<file path="src/rtl/alu_md_pkg.sv">
// Shared encodings for the M-extension multiply/divide unit.
package alu_md_pkg;

  localparam logic [2:0] MD_MUL    = 3'b000;
  localparam logic [2:0] MD_MULH   = 3'b001;
  localparam logic [2:0] MD_MULHSU = 3'b010;
  localparam logic [2:0] MD_MULHU  = 3'b011;
  localparam logic [2:0] MD_DIV    = 3'b100;
  localparam logic [2:0] MD_DIVU   = 3'b101;
  localparam logic [2:0] MD_REM    = 3'b110;
  localparam logic [2:0] MD_REMU   = 3'b111;

  localparam logic [6:0] M_FUNCT7    = 7'b0000001;
  localparam logic [2:0] ALUOP_RTYPE = 3'b010;

  typedef enum logic [1:0] {
    IDLE = 2'd0,
    CALC = 2'd1,
    FIX  = 2'd2,
    DONE = 2'd3
  } mdState_e;

endpackage

</file>
<file path="src/rtl/alu_md_iter.sv">
// One iteration of the multiply (shift-add) or restoring divide (shift-subtract).
// acc holds {hi, lo}: product accumulator for multiply, {remainder, quotient/dividend} for divide.
module alu_md_iter
  import alu_md_pkg::*;
#(
  parameter int XLEN = 32
) (
  input  logic              isDiv,
  input  logic [2*XLEN-1:0] acc,
  input  logic [XLEN-1:0]   b,
  output logic [2*XLEN-1:0] accNext
);

  logic [XLEN:0] sum, trial, diff;

  always_comb begin
    sum     = {1'b0, acc[2*XLEN-1:XLEN]} + {1'b0, b};
    trial   = {acc[2*XLEN-1:XLEN], acc[XLEN-1]};
    diff    = trial - {1'b0, b};
    accNext = '0;
    if (isDiv) begin
      // a borrow out of diff means the trial remainder is below the divisor
      if (!diff[XLEN]) accNext = {diff[XLEN-1:0], acc[XLEN-2:0], 1'b1};
      else             accNext = {trial[XLEN-1:0], acc[XLEN-2:0], 1'b0};
    end else if (acc[0]) begin
      accNext = {sum, acc[XLEN-1:1]};
    end else begin
      accNext = {1'b0, acc[2*XLEN-1:1]};
    end
  end

endmodule

</file>
<file path="src/rtl/alu_md_unit.sv">
// Iterative RV32M/RV64M multiply/divide unit with valid/ready handshake.
// Operates on magnitudes and applies the result sign in a single FIX cycle.
module alu_md_unit
  import alu_md_pkg::*;
#(
  parameter int XLEN  = 32,
  parameter int CNT_W = $clog2(XLEN) + 1
) (
  input  logic            iClk,
  input  logic            iRstN,
  input  logic [2:0]      iAluOp,
  input  logic [2:0]      iFunct3,
  input  logic [6:0]      iFunct7,
  input  logic [XLEN-1:0] iRs1,
  input  logic [XLEN-1:0] iRs2,
  input  logic            iValid,
  output logic            oReady,
  input  logic            iFlush,
  output logic            oIsMd,
  output logic [XLEN-1:0] oResult,
  output logic            oValid,
  input  logic            iReady
);

  localparam logic [XLEN-1:0] MIN_NEG = {1'b1, {(XLEN-1){1'b0}}};

  mdState_e          state, nextState;
  logic [CNT_W-1:0]  cnt;
  logic [2*XLEN-1:0] acc, accNext, prodS;
  logic [XLEN-1:0]   opnd, magA, magB, fastRes, fixRes, quoS, remS;
  logic [2:0]        op;
  logic              neg, sA, sB, accept, isDiv, divOvf, fast;

  assign oIsMd  = (iAluOp == ALUOP_RTYPE) && (iFunct7 == M_FUNCT7);
  assign oReady = (state == IDLE);
  assign oValid = (state == DONE);
  assign isDiv  = iFunct3[2];
  assign accept = oReady && iValid && oIsMd && !iFlush;

  // Request-side decode: operand signedness, magnitudes and fast-path result
  always_comb begin
    sA = 1'b0;
    sB = 1'b0;
    case (iFunct3)
      MD_MULH, MD_DIV, MD_REM: begin
        sA = iRs1[XLEN-1];
        sB = iRs2[XLEN-1];
      end
      MD_MULHSU: sA = iRs1[XLEN-1];
      default: ;
    endcase
    magA    = sA ? -iRs1 : iRs1;
    magB    = sB ? -iRs2 : iRs2;
    divOvf  = (iFunct3 == MD_DIV || iFunct3 == MD_REM) && (iRs1 == MIN_NEG) && (&iRs2);
    fast    = isDiv && ((iRs2 == '0) || divOvf);
    if (iRs2 == '0) fastRes = iFunct3[1] ? iRs1 : '1;
    else            fastRes = iFunct3[1] ? '0 : iRs1;
  end

  alu_md_iter #(.XLEN(XLEN)) uIter (
    .isDiv  (op[2]),
    .acc    (acc),
    .b      (opnd),
    .accNext(accNext)
  );

  always_comb begin
    prodS = neg ? -acc : acc;
    quoS  = neg ? -acc[XLEN-1:0] : acc[XLEN-1:0];
    remS  = neg ? -acc[2*XLEN-1:XLEN] : acc[2*XLEN-1:XLEN];
    case (op)
      MD_MUL:                       fixRes = prodS[XLEN-1:0];
      MD_MULH, MD_MULHSU, MD_MULHU: fixRes = prodS[2*XLEN-1:XLEN];
      MD_DIV, MD_DIVU:              fixRes = quoS;
      default:                      fixRes = remS;
    endcase
  end

  always_comb begin
    nextState = state;
    case (state)
      IDLE: if (accept) nextState = fast ? DONE : CALC;
      CALC: begin
        if (iFlush)                 nextState = IDLE;
        else if (cnt == CNT_W'(1))  nextState = FIX;
      end
      FIX:  nextState = iFlush ? IDLE : DONE;
      DONE: if (iFlush || iReady) nextState = IDLE;
      default: nextState = IDLE;
    endcase
  end

  always_ff @(posedge iClk or negedge iRstN) begin
    if (!iRstN) state <= IDLE;
    else        state <= nextState;
  end

  always_ff @(posedge iClk or negedge iRstN) begin
    if (!iRstN) begin
      cnt     <= '0;
      acc     <= '0;
      opnd    <= '0;
      op      <= MD_MUL;
      neg     <= 1'b0;
      oResult <= '0;
    end else begin
      case (state)
        IDLE: if (accept) begin
          op  <= iFunct3;
          neg <= (iFunct3[2] && iFunct3[1]) ? sA : (sA ^ sB);
          cnt <= CNT_W'(XLEN);
          // multiply iterates over B in the low word; divide shifts the dividend out of it
          if (isDiv) begin
            opnd <= magB;
            acc  <= {{XLEN{1'b0}}, magA};
          end else begin
            opnd <= magA;
            acc  <= {{XLEN{1'b0}}, magB};
          end
          if (fast) oResult <= fastRes;
        end
        CALC: begin
          acc <= accNext;
          cnt <= cnt - CNT_W'(1);
        end
        FIX: if (!iFlush) oResult <= fixRes;
        default: ;
      endcase
    end
  end

endmodule

</file>
<file path="config.mk">
export PLATFORM = asap7
export DESIGN_NAME = alu_md_unit
export DESIGN_NICKNAME = d
export VERILOG_FILES = /design/src/rtl/alu_md_pkg.sv /design/src/rtl/alu_md_iter.sv /design/src/rtl/alu_md_unit.sv
export SDC_FILE = /design/constraint.sdc
export NUM_CORES = 1
export LEC_CHECK = 0
export BUFFER_PORTS_ARGS = -buffer_cell BUFx2_ASAP7_75t_R
export CORE_UTILIZATION = 35
export CORNER = TC
export CTS_CLUSTER_SIZE = 25
export DETAILED_ROUTE_END_ITERATION = 8
export HOLD_SLACK_MARGIN = 2.0
export MAX_ROUTING_LAYER = M5
export PLACE_DENSITY = 0.59
export SYNTH_ARGS = -nofsm -noshare
export SYNTH_HDL_FRONTEND = slang
export SYNTH_SLANG_ARGS = --single-unit
</file>
<file path="constraint.sdc">
# times in ps, capacitances in fF
create_clock -name iClk -period 1440 [get_ports iClk]
set_clock_uncertainty 20 [all_clocks]
set_input_delay 72 -clock iClk [delete_from_list [all_inputs] [get_ports iClk]]
set_output_delay 72 -clock iClk [all_outputs]
set_load 0.5 [all_outputs]
</file>
## Yosys cells after proc, flatten, opt, wreduce, memory -nomap -nowiden

Cells that the tools add are included.

| word-level totals | value |
|---|---|
| output and inout port bits | 35 |
| word-level logic and storage cells | 95 |
| bits of input ports | 82 |
| register bits | 140 |

| cells by class | value |
|---|---|
| reduce and logical (&&, ||, !) cells | 26 |
| equality and inequality tests | 21 |
| multiplexer cells | 32 |
| bitwise operators | 1 |
| add/subtract/negate cells | 8 |

Operators with widths:

| kind | count |
|---|---|
| 2-to-1 mux 32 bit | 12 |
| 2-to-1 mux 64 bit | 5 |
| negator 32 bit | 4 |
| one-hot mux 64 bit (2 select lines) | 1 |
| one-hot mux 32 bit (3 select lines) | 1 |
| negator 64 bit | 1 |
| one-hot mux 32 bit (2 select lines) | 1 |
| adder 32 x 32 -> 33 bit | 1 |
| subtractor 33 x 32 -> 33 bit | 1 |
| == test 32 bit, second input constant | 1 |
| logical NOT 32 bit | 1 |
| AND reduction 32 bit | 1 |
| == test 3 x 2 -> 1 bit, second input constant | 4 |
| == test 3 bit, second input constant | 4 |
| 2-to-1 mux 2 bit | 6 |
| one-hot mux 6 bit (2 select lines) | 1 |
| logical AND 1 bit | 8 |
| one-hot mux 2 bit (4 select lines) | 1 |
| == test 7 x 1 -> 1 bit, second input constant | 1 |
| == test 3 x 1 -> 1 bit, second input constant | 2 |
| == test 6 x 1 -> 1 bit, second input constant | 1 |
| 2-to-1 mux 6 bit | 1 |
| inequality test 2 x 1 -> 1 bit, second input constant | 3 |
| OR reduction 3 bit | 2 |
| 17 further kinds | 24 |

## Logic depth before layout (Yosys ltp)

Gate-level depths: netlist (run 1).

| logic depth | value |
|---|---|
| word-level depth | 9 |
| depth in mapped cells | 13 |
| depth with buffers taken out | 12 |

## Modules after synthesis

A second synthesis (run 1) with hierarchy kept.

| unflattened totals | value |
|---|---|
| cells, all modules | 2491 |
| area total of the unflattened synthesis | 297.884 µm² |

Modules (own cells, without submodules):

| module | times used | area an instance (µm²) | sequential area each (µm²) | cells each |
|---|---|---|---|---|
| alu_md_unit | 1 | 190.386 | 53.071 | 1509 |
| alu_md_iter | 1 | 107.498 | 0.000 | 982 |

## Worst setup path after synthesis (run 1)

OpenSTA, ideal clock, no wires.

| timing path | value |
|---|---|
| path kind | input-to-reg |
| start | input port iRs2[4] |
| end | register oResult[21] |
| data required time | 1401.1 ps |
| data arrival time | 484.7 ps |
| path slack | 916.5 ps |
| setup time | 18.9 ps |
| cell stages on the path | 12 |
| buffers on the path | 3 |
| cell sequence | OR5x1 OR5x1 OR5x1 BUFx3 OR3x2 OR2x2 BUFx4f AO21x1 AOI21x1 BUFx2 OA211x2 AO21x2 |

| on the way | value |
|---|---|
| cells in the longest elaborated chain, start to end | 6 |
| elaborated cells on any way between the ends | 11 |
| those cells by class | eq/ne (1); mux (4); reduce/logical (6) |

RTL lines:

| element | line | text |
|---|---|---|
| from (decl) | alu_md_unit.sv:15 | `input logic [XLEN-1:0] iRs2,` |
| AND reduction 32 bit | alu_md_unit.sv:54 | `divOvf = (iFunct3 == MD_DIV \|\| iFunct3 == MD_REM) && (iRs1 == MIN_NEG) && (&iRs2);` |
| logical AND 1 bit | alu_md_unit.sv:54 |  |
| logical OR 1 bit | alu_md_unit.sv:55 | `fast = isDiv && ((iRs2 == '0) \|\| divOvf);` |
| logical AND 1 bit | alu_md_unit.sv:55 |  |
| inequality test 2 x 1 -> 1 bit (no source line) | n/a |  |
| AND reduction 4 bit (no source line) | n/a |  |
| to (signal assigned) | alu_md_unit.sv:120 | `if (fast) oResult <= fastRes;` |
| to (signal assigned) | alu_md_unit.sv:126 | `FIX: if (!iFlush) oResult <= fixRes;` |
| to (decl) | alu_md_unit.sv:20 | `output logic [XLEN-1:0] oResult,` |

Several ways; a longest one is shown, not always the timed one. The select of a mux whose other input is x is not followed.
A chain may end at the register's enable or synchronous reset.

## Final worst setup path (run 1)

| timing path | value |
|---|---|
| start | register acc[48] |
| end | register acc[34] |

| on the way | value |
|---|---|
| cells in the longest elaborated chain, start to end | 4 |

RTL lines:

| element | line | text |
|---|---|---|
| from (decl) | alu_md_unit.sv:29 | `logic [2*XLEN-1:0] acc, accNext, prodS;` |
| from (signal assigned) | alu_md_unit.sv:115 | `acc <= {{XLEN{1'b0}}, magA};` |
| from (signal assigned) | alu_md_unit.sv:118 | `acc <= {{XLEN{1'b0}}, magB};` |
| from (signal assigned) | alu_md_unit.sv:123 | `acc <= accNext;` |
| subtractor 33 x 32 -> 33 bit | alu_md_iter.sv:19 | `diff = trial - {1'b0, b};` |
| 2-to-1 mux 64 bit | alu_md_iter.sv:23 | `if (!diff[XLEN]) accNext = {diff[XLEN-1:0], acc[XLEN-2:0], 1'b1};` |
| 2-to-1 mux 64 bit | alu_md_iter.sv:21 | `if (isDiv) begin` |
| one-hot mux 64 bit (2 select lines) | alu_md_unit.sv:107 | `case (state)` |

No other way between the ends.

==> results.txt, run 1 <==
- Compared with the post-synthesis result, the final layout area differs by 6.44%.
- Wire segments on M3 add up to approximately 4.3 mm in the final route.
- The count of nets left with antenna violations once routing finished came out at 0.
* Clock latency on the worst-skew pair: approximately 87 ps
* R2R cell count: 10
* Via Count: 23200
- Net switching is between 40% and 50% of the power.
- In this run the critical register-to-register path is launched from acc[48].
- Cell internal power was estimated by the tool at 0.000576 W.
- STA puts the critical path data arrival time at 670 ps.
- The first global-routing pass estimated ~12 mm of wire.
* Category of the worst setup path capture point: flop
* M4 wire len: 977 um
- Final core utilization: a little under two fifths
- The share of total power dissipated in combinational logic is 62.4%.
- Max clock buf depth: 2
- Sequential elements use 19.6% of the synthesized area.
* Count of warnings emitted by yosys: 1
- In this run the critical register-to-register path is captured at acc[34].
- Count of different cell masters after synthesis: 45
* Layout cell share with drive strength beyond 1: between 40% and 50%
- Instance area at placement: 281 sq um
- After clock tree synthesis, the clock-pin slew on the worst setup and hold paths is 15 ps.
- Summed over all instances, the cell type with the most area after synthesis is DFFASRHQNx1_ASAP7_75t_R.
- Dividing the detail-routed via count by the number of cells gives 8.94.
- Power spread over the standard cell area amounts to 3580 nW/um^2.
* Overall fraction of global-route tracks in use: 15.0%
* Starting DRT DRC Count: 754
* Async set-reset flop share out of synthesis: 100%
- Placed Instances: about 2600
* P_leak: 248 nW
- 0 antenna diodes ended up in the layout.
* Destination of the critical timing path: acc[34]
* Total congestion overflow: 0
- Die X: 29.8 um
- Synthesis produced a netlist whose cell count is 2220.
- Across the run, the number of max-cap violations was 0.
- Effective utilization at floorplan: between 30 and 40%
* Setup_tns: 0 ps
- DR DRC count: 0
- Summed over its instances, the top area cell type makes up 19.6% of the synthesized netlist area.
- Gates resized during post-CTS repair numbered 0.
- The tightest min-delay check is of the in -> reg type.
- Number of buffers added to fix hold violations after cts: 3
- Combined area of the multi-input logic cells: 198 sq um
- Time the final worst path needs with I/O delays and setup: 617 ps
* Fill cell count: 3729
* Root Driver: BUFx8_ASAP7_75t_R
- Switching power: 0.000458 W
* Netlist area before placement: 271 sq um
- During I/O placement, the number of pins put on the boundary was around 120.
* Final Cell Area: approximately 290 sq um
- Among all flip-flop cells after synthesis, the most frequent one is DFFASRHQNx1_ASAP7_75t_R.
- TritonCTS built the clock tree.
- After floorplanning, the core was divided into ~100 placement rows.
* M2 Wirelength: 3.15 mm
* Final Wtd Congestion: between 0.7 and 0.8
* Seq pwr share: between 20 and 25%
* Clock sink count: 140
* Crit Path Class: reg -> reg
- The HPWL after detailed placement is around 6.7 mm.
* FMAX: 1620 MHz
* RSZ-0062 raised after global routing: no
* Synth Register Bits: 140
* Finish-stage setup viols: 0
* Detailed-routing iteration count for the pre-antenna-repair pass: 5
- The die is 29.8 um tall.
* Pin slew with the least headroom to its limit: about 240 ps
- The most critical setup path has its startpoint at acc[48].
* Core ar.: 764 sq um
- Critical path launch point type: flop
- In this run the tightest slew margin relative to its limit is between 20% and 30%.
- Average cell area after synthesis: 0.122 sq um
- Biggest fanout along the worst timing path: 32
- Inserted Clock Buffers: 17
- Die Outline Area: 890 sq um
- The finished layout holds 2596 standard cells, fillers aside.
- Entering global routing, the biggest net connects 86 pins.
* Port Buffers: ~120
- Summed over all layers, the routed wires come to 8.78 mm.
- Across the VDD grid, the largest voltage drop is between 1.5 and 2 mV.
* Number of buffers added for setup after CTS: 0
- Area of all sequential standard cells: 53.1 sq um
- After the last flow step, the layout net total stands at approximately 2400.
* Routed length per placed instance: 3.38 um
- Required @ worst endpoint: around 1500 ps
- The final number of hold-violating endpoints is 0.
* Vias in the first global route: 19900
- Power comes to 0.00103 W.
- Clock network fraction of total power: 14.9%
- In this run the number of H-tree levels came out at 4.
* Number of max-slew violations in the final report: 0
- Fin crit share: 42.8%
* Result of the run: completed
- The worst register-to-register path has a setup slack of 823 ps.
* Top post-synthesis cells by area: DFFASRHQNx1_ASAP7_75t_R (20%), XNOR2x2_ASAP7_75t_R (12%), AO21x1_ASAP7_75t_R (7.0%)
-- synthesized netlist by cell type (20+ instances only) --
cell type and instances:
MAJx2_ASAP7_75t_R 72, NOR2x1_ASAP7_75t_R 65, AO21x1_ASAP7_75t_R 218, OR2x2_ASAP7_75t_R 56, NAND2x1_ASAP7_75t_R 119, OAI21x1_ASAP7_75t_R 46, XNOR2x2_ASAP7_75t_R 195, AOI21x1_ASAP7_75t_R 53
XOR2x2_ASAP7_75t_R 72, OR4x1_ASAP7_75t_R 20, AO21x2_ASAP7_75t_R 24, AND4x1_ASAP7_75t_R 57, OA211x2_ASAP7_75t_R 91, AO221x1_ASAP7_75t_R 59, OR3x1_ASAP7_75t_R 64, AO32x1_ASAP7_75t_R 42
BUFx2_ASAP7_75t_R 184, AND2x2_ASAP7_75t_R 188, AND3x1_ASAP7_75t_R 98, INVx1_ASAP7_75t_R 133, DFFASRHQNx1_ASAP7_75t_R 140, OA21x2_ASAP7_75t_R 90
-- how the worst min path moves through the flow --
stage,start,to,slack [ps],cells past startpoint
global route,iRs2[16],opnd[16],5,3
global placement,oResult[6],oResult[6],38,1
detailed placement,oResult[0],oResult[0],39,1
finish,iFunct3[0],op[0],10,3
floorplan,iRstN,acc[0],31,0
CTS,iFunct3[0],op[0],3,3
-- per-stage QoR --
| step | setup WS (ps) | hold WS [ps] |
|---|---|---|
| final | 823 | 9.92 |
| after global routing | 820 | 4.60 |
| after CTS | 840 | 2.79 |
| after detailed placement | 825 | 38.6 |
| after global placement | 833 | 38.4 |
| after floorplan | 916 | 30.8 |
-- final cells by class --
type,count,area share [%]
tie,140,2.12
timing repair buffer,135,3.54
tap,256,2.59
clock buffer,21,2.11
clock inverter,11,0.409
multi-input combinational,1758,68.8
sequential,140,18.4
inverter,135,2.07
-- sequential cells by signal, summed over array words and instances (netlist names) --
| name | count |
|---|---|
| cnt | 6 |
| neg | 1 |
| oResult | 32 |
| acc | 64 |
| state | 2 |
| opnd | 32 |
| op | 3 |
-- kinds of logic (layout without fill, tap and decap cells) --
| logic type | after synthesis | count (layout) | share of synthesized area (%) |
|---|---|---|---|
| buf+inv | 321 | 302 | 7.21 |
| xor+xnor | 267 | 267 | 15.8 |
| simple gates | 701 | 701 | 23.6 |
| flops | 140 | 140 | 19.6 |
| compound gates | 716 | 716 | 30.2 |
| fa+ha+maj | 74 | 74 | 3.64 |
| other cells | 1 | 140 | 0.0161 |
-- layout by cell type, fill, tap and decap left out, types with 6 or more instances in the layout --
| cell | n |
|---|---|
| AND2x2_ASAP7_75t_R | 188 |
| AND3x1_ASAP7_75t_R | 98 |
| AND4x1_ASAP7_75t_R | 57 |
| AND5x1_ASAP7_75t_R | 14 |
| AO21x1_ASAP7_75t_R | 218 |
| AO21x2_ASAP7_75t_R | 24 |
| AO221x1_ASAP7_75t_R | 59 |
| AO222x2_ASAP7_75t_R | 14 |
| AO22x1_ASAP7_75t_R | 12 |
| AO31x2_ASAP7_75t_R | 6 |
| AO32x1_ASAP7_75t_R | 42 |
| AOI211x1_ASAP7_75t_R | 14 |
| AOI21x1_ASAP7_75t_R | 53 |
| AOI221x1_ASAP7_75t_R | 7 |
| AOI22x1_ASAP7_75t_R | 7 |
| BUFx16f_ASAP7_75t_R | 16 |
| BUFx2_ASAP7_75t_R | 118 |
| BUFx3_ASAP7_75t_R | 14 |
| DFFASRHQNx1_ASAP7_75t_R | 140 |
| INVx1_ASAP7_75t_R | 131 |
| MAJx2_ASAP7_75t_R | 72 |
| NAND2x1_ASAP7_75t_R | 119 |
| NAND3x1_ASAP7_75t_R | 8 |
| NOR2x1_ASAP7_75t_R | 65 |
| OA211x2_ASAP7_75t_R | 91 |
| OA21x2_ASAP7_75t_R | 90 |
| OA22x2_ASAP7_75t_R | 12 |
| OAI21x1_ASAP7_75t_R | 46 |
| OAI22x1_ASAP7_75t_R | 12 |
| OR2x2_ASAP7_75t_R | 56 |
| OR3x1_ASAP7_75t_R | 64 |
| OR4x1_ASAP7_75t_R | 20 |
| OR5x1_ASAP7_75t_R | 8 |
| TIEHIx1_ASAP7_75t_R | 140 |
| XNOR2x2_ASAP7_75t_R | 195 |
| XOR2x2_ASAP7_75t_R | 72 |
-- layer usage --
| metal | GRT usage [%] | part of all wire, % | vias up |
|---|---|---|---|
| M6 | - | 0 | 0 |
| M2 | 26.5 | 36 | 13100 |
| M3 | 23.6 | 49 | 1830 |
| M7 | - | 0 | - |
| M5 | 3.00 | 3.6 | 0 |
| M1 | - | - | 8033 |
| M4 | 2.87 | 11 | 232 |
-- power groups by stage --
stage | clock network (W) | registers [W] | logic, W
3_5_place_dp | 0 | 0.000235 | 0.000635
5_1_grt | 0.000158 | 0.000237 | 0.000665
6_report | 0.000154 | 0.000235 | 0.000645
3_3_place_gp | 0 | 0.000234 | 0.000632
4_1_cts | 0.000154 | 0.000233 | 0.000637
2_1_floorplan | 0 | 0.000175 | 0.000598
-- worst max-delay path: stages (launching register included) --
cell and delay (ps):
DFFASRHQNx1_ASAP7_75t_R 127, INVx1_ASAP7_75t_R 59, OA211x2_ASAP7_75t_R 59, OR3x1_ASAP7_75t_R 30, OA22x2_ASAP7_75t_R 31, AO21x1_ASAP7_75t_R 22, AO221x1_ASAP7_75t_R 36, XNOR2x2_ASAP7_75t_R 89
AND2x2_ASAP7_75t_R 40, XNOR2x2_ASAP7_75t_R 35, AO222x2_ASAP7_75t_R 42
Power figures use the tool's default switching activity.
==> inputs of run 2 (changes only) <==
==> constraint.sdc (replaced) <==
# times in ps, capacitances in fF
create_clock -name iClk -period 600 [get_ports iClk]
set_clock_uncertainty 20 [all_clocks]
set_input_delay 30 -clock iClk [delete_from_list [all_inputs] [get_ports iClk]]
set_output_delay 30 -clock iClk [all_outputs]
set_load 0.5 [all_outputs]
==> results.txt, run 2 (synthesis results as in run 1) <==
- The flow ran to the end, and the final reports show no timing, DRC or antenna violations.
- The total negative setup slack was 0 ps (unchanged).
- Inserted Clock Buffers: 17 (unchanged)
- The total die area was 890 sq um (unchanged).
- Endpoint of the lowest-slack register-to-register path: acc[36]
- Fin crit share: 91.9% (+49 points)
- Category of the worst setup path capture point: flop
* R2R cell count: 11 (+1)
* Final Cell Area: 300 sq um (+4.1%)
- RR Startpoint: opnd[1]
- Instance area at placement: 286 sq um (+1.9%)
- Placement row count: 102 (unchanged)
* Pin slew with the least headroom to its limit: 291 ps (+52.5 ps)
- Leading cell type in the layout, fill and taps excluded: AO21x1_ASAP7_75t_R
- Port Buffers: 116 (unchanged)
* Peak supply drop: 2.95 mV (+88%)
* Starting DRT DRC Count: 657 (-13%)
- The cell count along the critical path came to 11 (+1).
- Effective utilization at floorplan: 35.5% (unchanged)
- Die X: 29.8 um (unchanged)
* Time the final worst path needs with I/O delays and setup: 551 ps (-65.8 ps)
* R2R setup slack: 49 ps (-774 ps)
- Biggest fanout along the worst timing path: 26 (-19%)
* M2 Wirelength: 3.21 mm (+2.0%)
* Detailed-routing iteration count for the pre-antenna-repair pass: 4 (-1)
- Traced cell by cell, the critical path runs through INVx1 -> FAx1 -> MAJx2 -> OA211x2 -> OR2x2 -> AO21x1 -> AO221x1 -> XNOR2x2 -> AND2x2 -> XNOR2x2 -> AO222x2.
- P_leak: 264 nW (+6.3%)
* Master of the slowest instance on the critical path: XNOR2x2_ASAP7_75t_R
- The fraction of final layout cells sized beyond drive strength 1 came to 45.8% (+2.9 points).
- DRT antenna net count: 0 (unchanged)
- Post-route non-filler standard cell count: 2723 (+4.9%)
* Layout overhead on the synthesized area: 10.8%
* Max clock buf depth: 2 (unchanged)
* Cell seen most often among critical-path stages: XNOR2x2_ASAP7_75t_R
- Clock sink count: 140 (unchanged)
- Data arrival time at the worst-slack endpoint: 606 ps (-64 ps)
- Final net count: 2538 (+5.3%)
* Registers with the most flip-flops: acc (64), oResult (32), opnd (32)
- Startpoint of the most critical setup path: opnd[1]
- The antenna cell count came to 0 (unchanged).
- Highest-count cells in the layout ignoring fill and taps: AO21x1_ASAP7_75t_R (218), XNOR2x2_ASAP7_75t_R (195), AND2x2_ASAP7_75t_R (188), BUFx2_ASAP7_75t_R (184)
* Fill cell count: 3779 (+1.3%)
- The final number of hold-violating endpoints was 0 (unchanged).
- The cell family contributing the most delay on the critical path is compound AO/OA/AOI/OAI gates.
- Overall fraction of global-route tracks in use: 15.4% (+0.45 points)
* Final Wtd Congestion: 0.715 (+2.0%)
- The die outline height was 29.8 um (unchanged).
- The number of design rule violations left after detail routing came to 0 (unchanged).
* H-tree depth reported by CTS: 4 (unchanged)
- Finish-stage setup viols: 0 (unchanged)
- The routed wire length per instance came to 3.31 um (-2.0%).
* Via Count: 24000 (+3.2%)
* Core ar.: 764 sq um (unchanged)
* Number of max-slew violations in the final report: 0 (unchanged)
* Total power: 0.00254 W (+150%)
- The critical path in this run is classified as reg -> reg.
- Largest register FFs: 64 (unchanged)
- The worst hold path belongs to the class in -> reg.
* Hpwl dp: 6.83 mm (+2.1%)
* Register with the highest flop count: acc
* Total congestion overflow: 0 (unchanged)
- The clock-pin transition on the worst setup and hold timing paths is 15 ps (about the same).
- The required time of the critical path was 655 ps (-838 ps).
- The max-capacitance violation count came to 0 (unchanged).
- The M3 wire length was 4.49 mm (+3.5%).
- The final core utilization was 39.3% (+1.5 points).
- M4 wire len: 1.06 mm (+8.8%)
- The number of placed cells counting well taps came to 2621 (+2.3%).
- TritonCTS built the clock tree.
- The worst max-slew margin expressed relative to the limit came to 9.04% (-16 points).
- The maximum single-stage delay on the critical path came to 76 ps (-51 ps).
- The first-pass GRT wire length is 12.8 mm (+2.8%).
* Clock latency on the worst-skew pair: 85 ps (-2 ps)
- The wire length after detailed routing came to 9.02 mm (+2.7%).
* Destination of the critical timing path: acc[36]
* Critical path launch point type: flop
- Uppermost signal routing layer after detailed routing: M5
- The top achievable clock speed is 1810 MHz (+12%).
- RSZ-0062 raised after global routing: no
- Root Driver: BUFx8_ASAP7_75t_R
- The top-level I/O count was 117 (unchanged).
- The largest net degree at the start of global routing is 89 (+3.5%).
- The power per cell area came to 8450 nW/um^2 (+140%).
- The count of buffer and inverter cells on the critical path came to 1 (unchanged).
* Routed vias/inst: 8.80 (-1.6%)
- Vias in the first global route: 20400 (+2.5%)
[run 2: worst min-delay path, cell delays in order]
cell                 delay, ps
BUFx2_ASAP7_75t_R           16
XOR2x2_ASAP7_75t_R          28
OA211x2_ASAP7_75t_R         33
AO21x1_ASAP7_75t_R          19
[run 2: worst min path at each step]
stage	cells after the start	slack, ps	end	startpoint
floorplan	0	-11	acc[0]	iRstN
CTS	6	2	state[0]	iFlush
finish	4	8	opnd[8]	iRs2[8]
global route	5	5	acc[19]	iRs2[19]
detailed placement	1	39	oResult[13]	oResult[13]
global placement	1	38	oResult[13]	oResult[13]
[run 2: metal layers]
metal / GRT usage, % / up-vias
M6: - / 0
M4: 3.82 / 224
M7: - / -
M2: 26.6 / 13600
M5: 2.48 / 0
M1: - / 8287
M3: 24.6 / 1909
[run 2: stage by stage]
| stage | worst slack (ps) | hold WS (ps) |
|---|---|---|
| finish | 48.8 | 8.09 |
| global route | 42.1 | 5.33 |
| CTS | 52.5 | 2.07 |
| detailed placement | 52.6 | 38.6 |
| global placement | 60.1 | 38.5 |
| floorplan | 95.7 | -11.2 |
[run 2: cell type report]
| type | instances | area (sq um) | area share [%] |
|---|---|---|---|
| tie | 140 | 6.12 | 2.04 |
| multi-input combinational | 1758 | 198 | 66.1 |
| timing repair buffer | 262 | 20.5 | 6.83 |
| clock buffer | 18 | 5.48 | 1.83 |
| clock inverter | 14 | 3.34 | 1.11 |
| inverter | 135 | 5.96 | 1.99 |
| sequential | 140 | 53.1 | 17.7 |
| tap | 256 | 7.46 | 2.49 |
[run 2: timing repair]
| action | 4_1_cts | 5_1_grt |
|---|---|---|
| hold buffers | 70 | 0 |
| hold endpoints to repair | 96 | 0 |
| setup buffers | 0 | 0 |
[run 2: where the power goes]
| part | internal (W) | switching, W |
|---|---|---|
| Clock | 0.000212 | 0.000166 |
| Combinational | 0.000836 | 0.000854 |
| Sequential | 0.000358 | 0.000113 |
| Total | 0.00141 | 0.00113 |
==> inputs of run 3 (changes only) <==
--- a/config.mk
+++ b/config.mk
@@ -13,6 +13,7 @@
 export HOLD_SLACK_MARGIN = 2.0
 export MAX_ROUTING_LAYER = M5
 export PLACE_DENSITY = 0.59
+export SETUP_SLACK_MARGIN = 5.0
 export SYNTH_ARGS = -nofsm -noshare
 export SYNTH_HDL_FRONTEND = slang
 export SYNTH_SLANG_ARGS = --single-unit
==> constraint.sdc (replaced) <==
# times in ps, capacitances in fF
create_clock -name iClk -period 600 [get_ports iClk]
set_clock_uncertainty 20 [all_clocks]
set_input_delay 120 -clock iClk [delete_from_list [all_inputs] [get_ports iClk]]
set_output_delay 120 -clock iClk [all_outputs]
set_load 0.5 [all_outputs]
==> results.txt, run 3 (synthesis results as in run 1) <==
- Clock tree synthesis selected as its root buffer the cell BUFx8_ASAP7_75t_R.
* Number of buffers added for setup after CTS: 0 (unchanged)
* Register with the highest flop count: acc
* Number of buffers added to fix hold violations after cts: 0 (-100%)
- Starting DRT DRC Count: 639 (-2.7%)
* Cell seen most often among critical-path stages: XNOR2x2_ASAP7_75t_R
* Routed length per placed instance: 3.32 um (+0.37%)
* Critical path launch point type: flop
- The first-pass GRT wire length came to 12.6 mm (-1.6%).
* Clock latency on the worst-skew pair: 85 ps (about the same)
- The total die area came to 890 sq um (unchanged).
- The M3 wire length was 4.37 mm (-2.7%).
- Layout cell share with drive strength beyond 1: 44.6% (-1.1 points)
- Hold crit path type: in -> async
* Area of all sequential standard cells: 53.1 sq um (unchanged)
- Total number of cells along the worst setup path: 12 (+1)
- The largest registers in the layout are acc (64), oResult (32), opnd (32).
* Master of the slowest instance on the critical path: DFFASRHQNx1_ASAP7_75t_R
- The overall overflow remaining after global route came to 0 (unchanged).
* Final WL: 8.89 mm (-1.5%)
* Worst-case headroom to the max-slew limit: 28.9% (+20 points)
* Number of max-slew violations in the final report: 0 (unchanged)
* Time the final worst path needs with I/O delays and setup: 552 ps (+1.14 ps)
* Final Wtd Congestion: 0.698 (-2.5%)
- The cell family contributing the most delay on the critical path is compound AO/OA/AOI/OAI gates.
* Inserted Clock Buffers: 17 (unchanged)
- After clock tree synthesis, the repair step resized 0 gates.
* Minimum setup slack in the final design: 47.7 ps (-1.14 ps)
- Leading cell type in the layout, fill and taps excluded: AO21x1_ASAP7_75t_R
* Max clock buf depth: 2 (unchanged)
- Final net count: 2488 (-2.0%)
- The total negative setup slack was 0 ps (unchanged).
* Highest-count cells in the layout ignoring fill and taps: AO21x1_ASAP7_75t_R (218), XNOR2x2_ASAP7_75t_R (195), AND2x2_ASAP7_75t_R (188), DFFASRHQNx1_ASAP7_75t_R (140), TIEHIx1_ASAP7_75t_R (140)
- The final-layout fill cell count was 3819 (+1.1%).
- The number of flip-flops under the largest register name is 64 (unchanged).
* M2 Wirelength: 3.30 mm (+2.8%)
- Hpwl dp: 6.91 mm (+1.2%)
* Core ar.: 764 sq um (unchanged)
* Routed vias/inst: 8.94 (+1.5%)
- The worst-case vdd ir drop is 2.89 mV (-2.3%).
* Detailed-routing iteration count for the pre-antenna-repair pass: 5 (+1)
- Die X: 29.8 um (unchanged)
- The number of H-tree levels came to 4 (unchanged).
- The power per cell area was 8580 nW/um^2 (+1.5%).
- Overall fraction of global-route tracks in use: 15.2% (-0.28 points)
- The via count of the routed design came to 23900 (-0.32%).
- FMAX: 1810 MHz (-0.21%)
* Final core utilization: 38.7% (-0.61 points)
- M4 wire len: 1.05 mm (-1.5%)
- Clock sink count: 140 (unchanged)
* R2R cell count: 12 (+1)
* Combined area of the multi-input logic cells: 198 sq um (unchanged)
* Delay of the slowest cell on the worst path: 61 ps (-15 ps)
- Worst-path clk slew: 14 ps (about the same)
- Fin crit share: 92.0% (+0.19 points)
- Placement row count: 102 (unchanged)
* Largest net degree at the start of global routing: 72 (-19%)
* Ant. Diodes: 0 (unchanged)
- Pin slew with the least headroom to its limit: 227 ps (-63.7 ps)
- The count of buffer and inverter cells on the critical path came to 2 (+1).
- DR DRC count: 0 (unchanged)
- The die outline height is 29.8 um (unchanged).
- Crit Path Class: reg -> reg
- CTS tree: built
* Ports placed on the boundary: 117 (unchanged)
* Required @ worst endpoint: 654 ps (about the same)
- The initial core utilization was 35.5% (unchanged).
- Number of max-capacitance violations reported: 0 (unchanged)
- Vias in the first global route: 20200 (-0.96%)
- The final number of hold-violating endpoints was 0 (unchanged).
* P_leak: 262 nW (-0.74%)
- The data arrival time of the worst path is 607 ps (about the same).
* Category of the worst setup path capture point: flop
- Finish-stage setup viols: 0 (unchanged)
* Port Buffers: 116 (unchanged)
- The number of nets with antenna violations after detailed routing is 0 (unchanged).
* RSZ-0062 raised after global routing: no
- The run finished with clean final reports.
- The setup slack at placement came to 16.3 ps (-36.3 ps).
- The area growth from synthesis to layout is 9.08%.
* Biggest fanout along the worst timing path: 13 (-50%)
- Crit-path cells: INVx1 -> FAx1 -> MAJx2 -> OA211x2 -> OR2x2 -> AO21x1 -> AO221x1 -> XNOR2x2 -> BUFx6f -> AND2x2 -> XNOR2x2 -> AO222x2
run 3: area by class of cell:
type	instances	area share, %
Inverter	135	2.02
Timing Repair Buffer	212	5.83
Clock buffer	20	1.94
Multi-Input combinational cell	1758	67.1
Sequential cell	140	17.9
Tap cell	256	2.52
Tie cell	140	2.07
Clock inverter	12	0.572
run 3: path summary, 6_finish.rpt:
path / end / startpoint / slack [ps]
min reg2reg: oResult[0] / oResult[0] / 39
max in group asynchronous: oResult[26] / iRstN / 381
max reg2reg: acc[34] / opnd[1] / 48
max: acc[34] / opnd[1] / 48
min: opnd[6] / iRstN / 29
min in group iClk: oResult[0] / oResult[0] / 39
run 3: layer usage:
metal  part of all wire [%]  GRT usage (%)  up-vias
M7                        0              -        -
M1                        -              -     8187
M5                      1.9           1.75        0
M4                       12           2.92      198
M6                        0              -        0
M2                       37           27.7    13500
M3                       49           24.0     2039
run 3: worst reg2reg max path, delay by kind of cell (launching register included):
kind | cells | stage delay (ps)
buf+inv | 2 | 76
simple gates | 2 | 59
xor+xnor | 2 | 90
fa+ha+maj | 2 | 85
compound gates | 4 | 151
flops | 1 | 61
run 3: stage by stage:
step	cell area (sq um)	cells	power, W	hold WS, ps
finish	296	2673	0.00254	28.9
global route	296	2673	0.00260	27.0
CTS	296	2673	0.00251	31.4
detailed placement	288	2641	0.00214	38.2
global placement	288	2641	0.00214	38.6
floorplan	277	2359	0.00185	36.0
run 3: report_power, final:
group | switching [W] | internal (W) | leakage (nW)
logic | 0.000862 | 0.000837 | 227
registers | 0.000111 | 0.000358 | 23.8
clock network | 0.000156 | 0.000214 | 10.6
total | 0.00113 | 0.00141 | 262
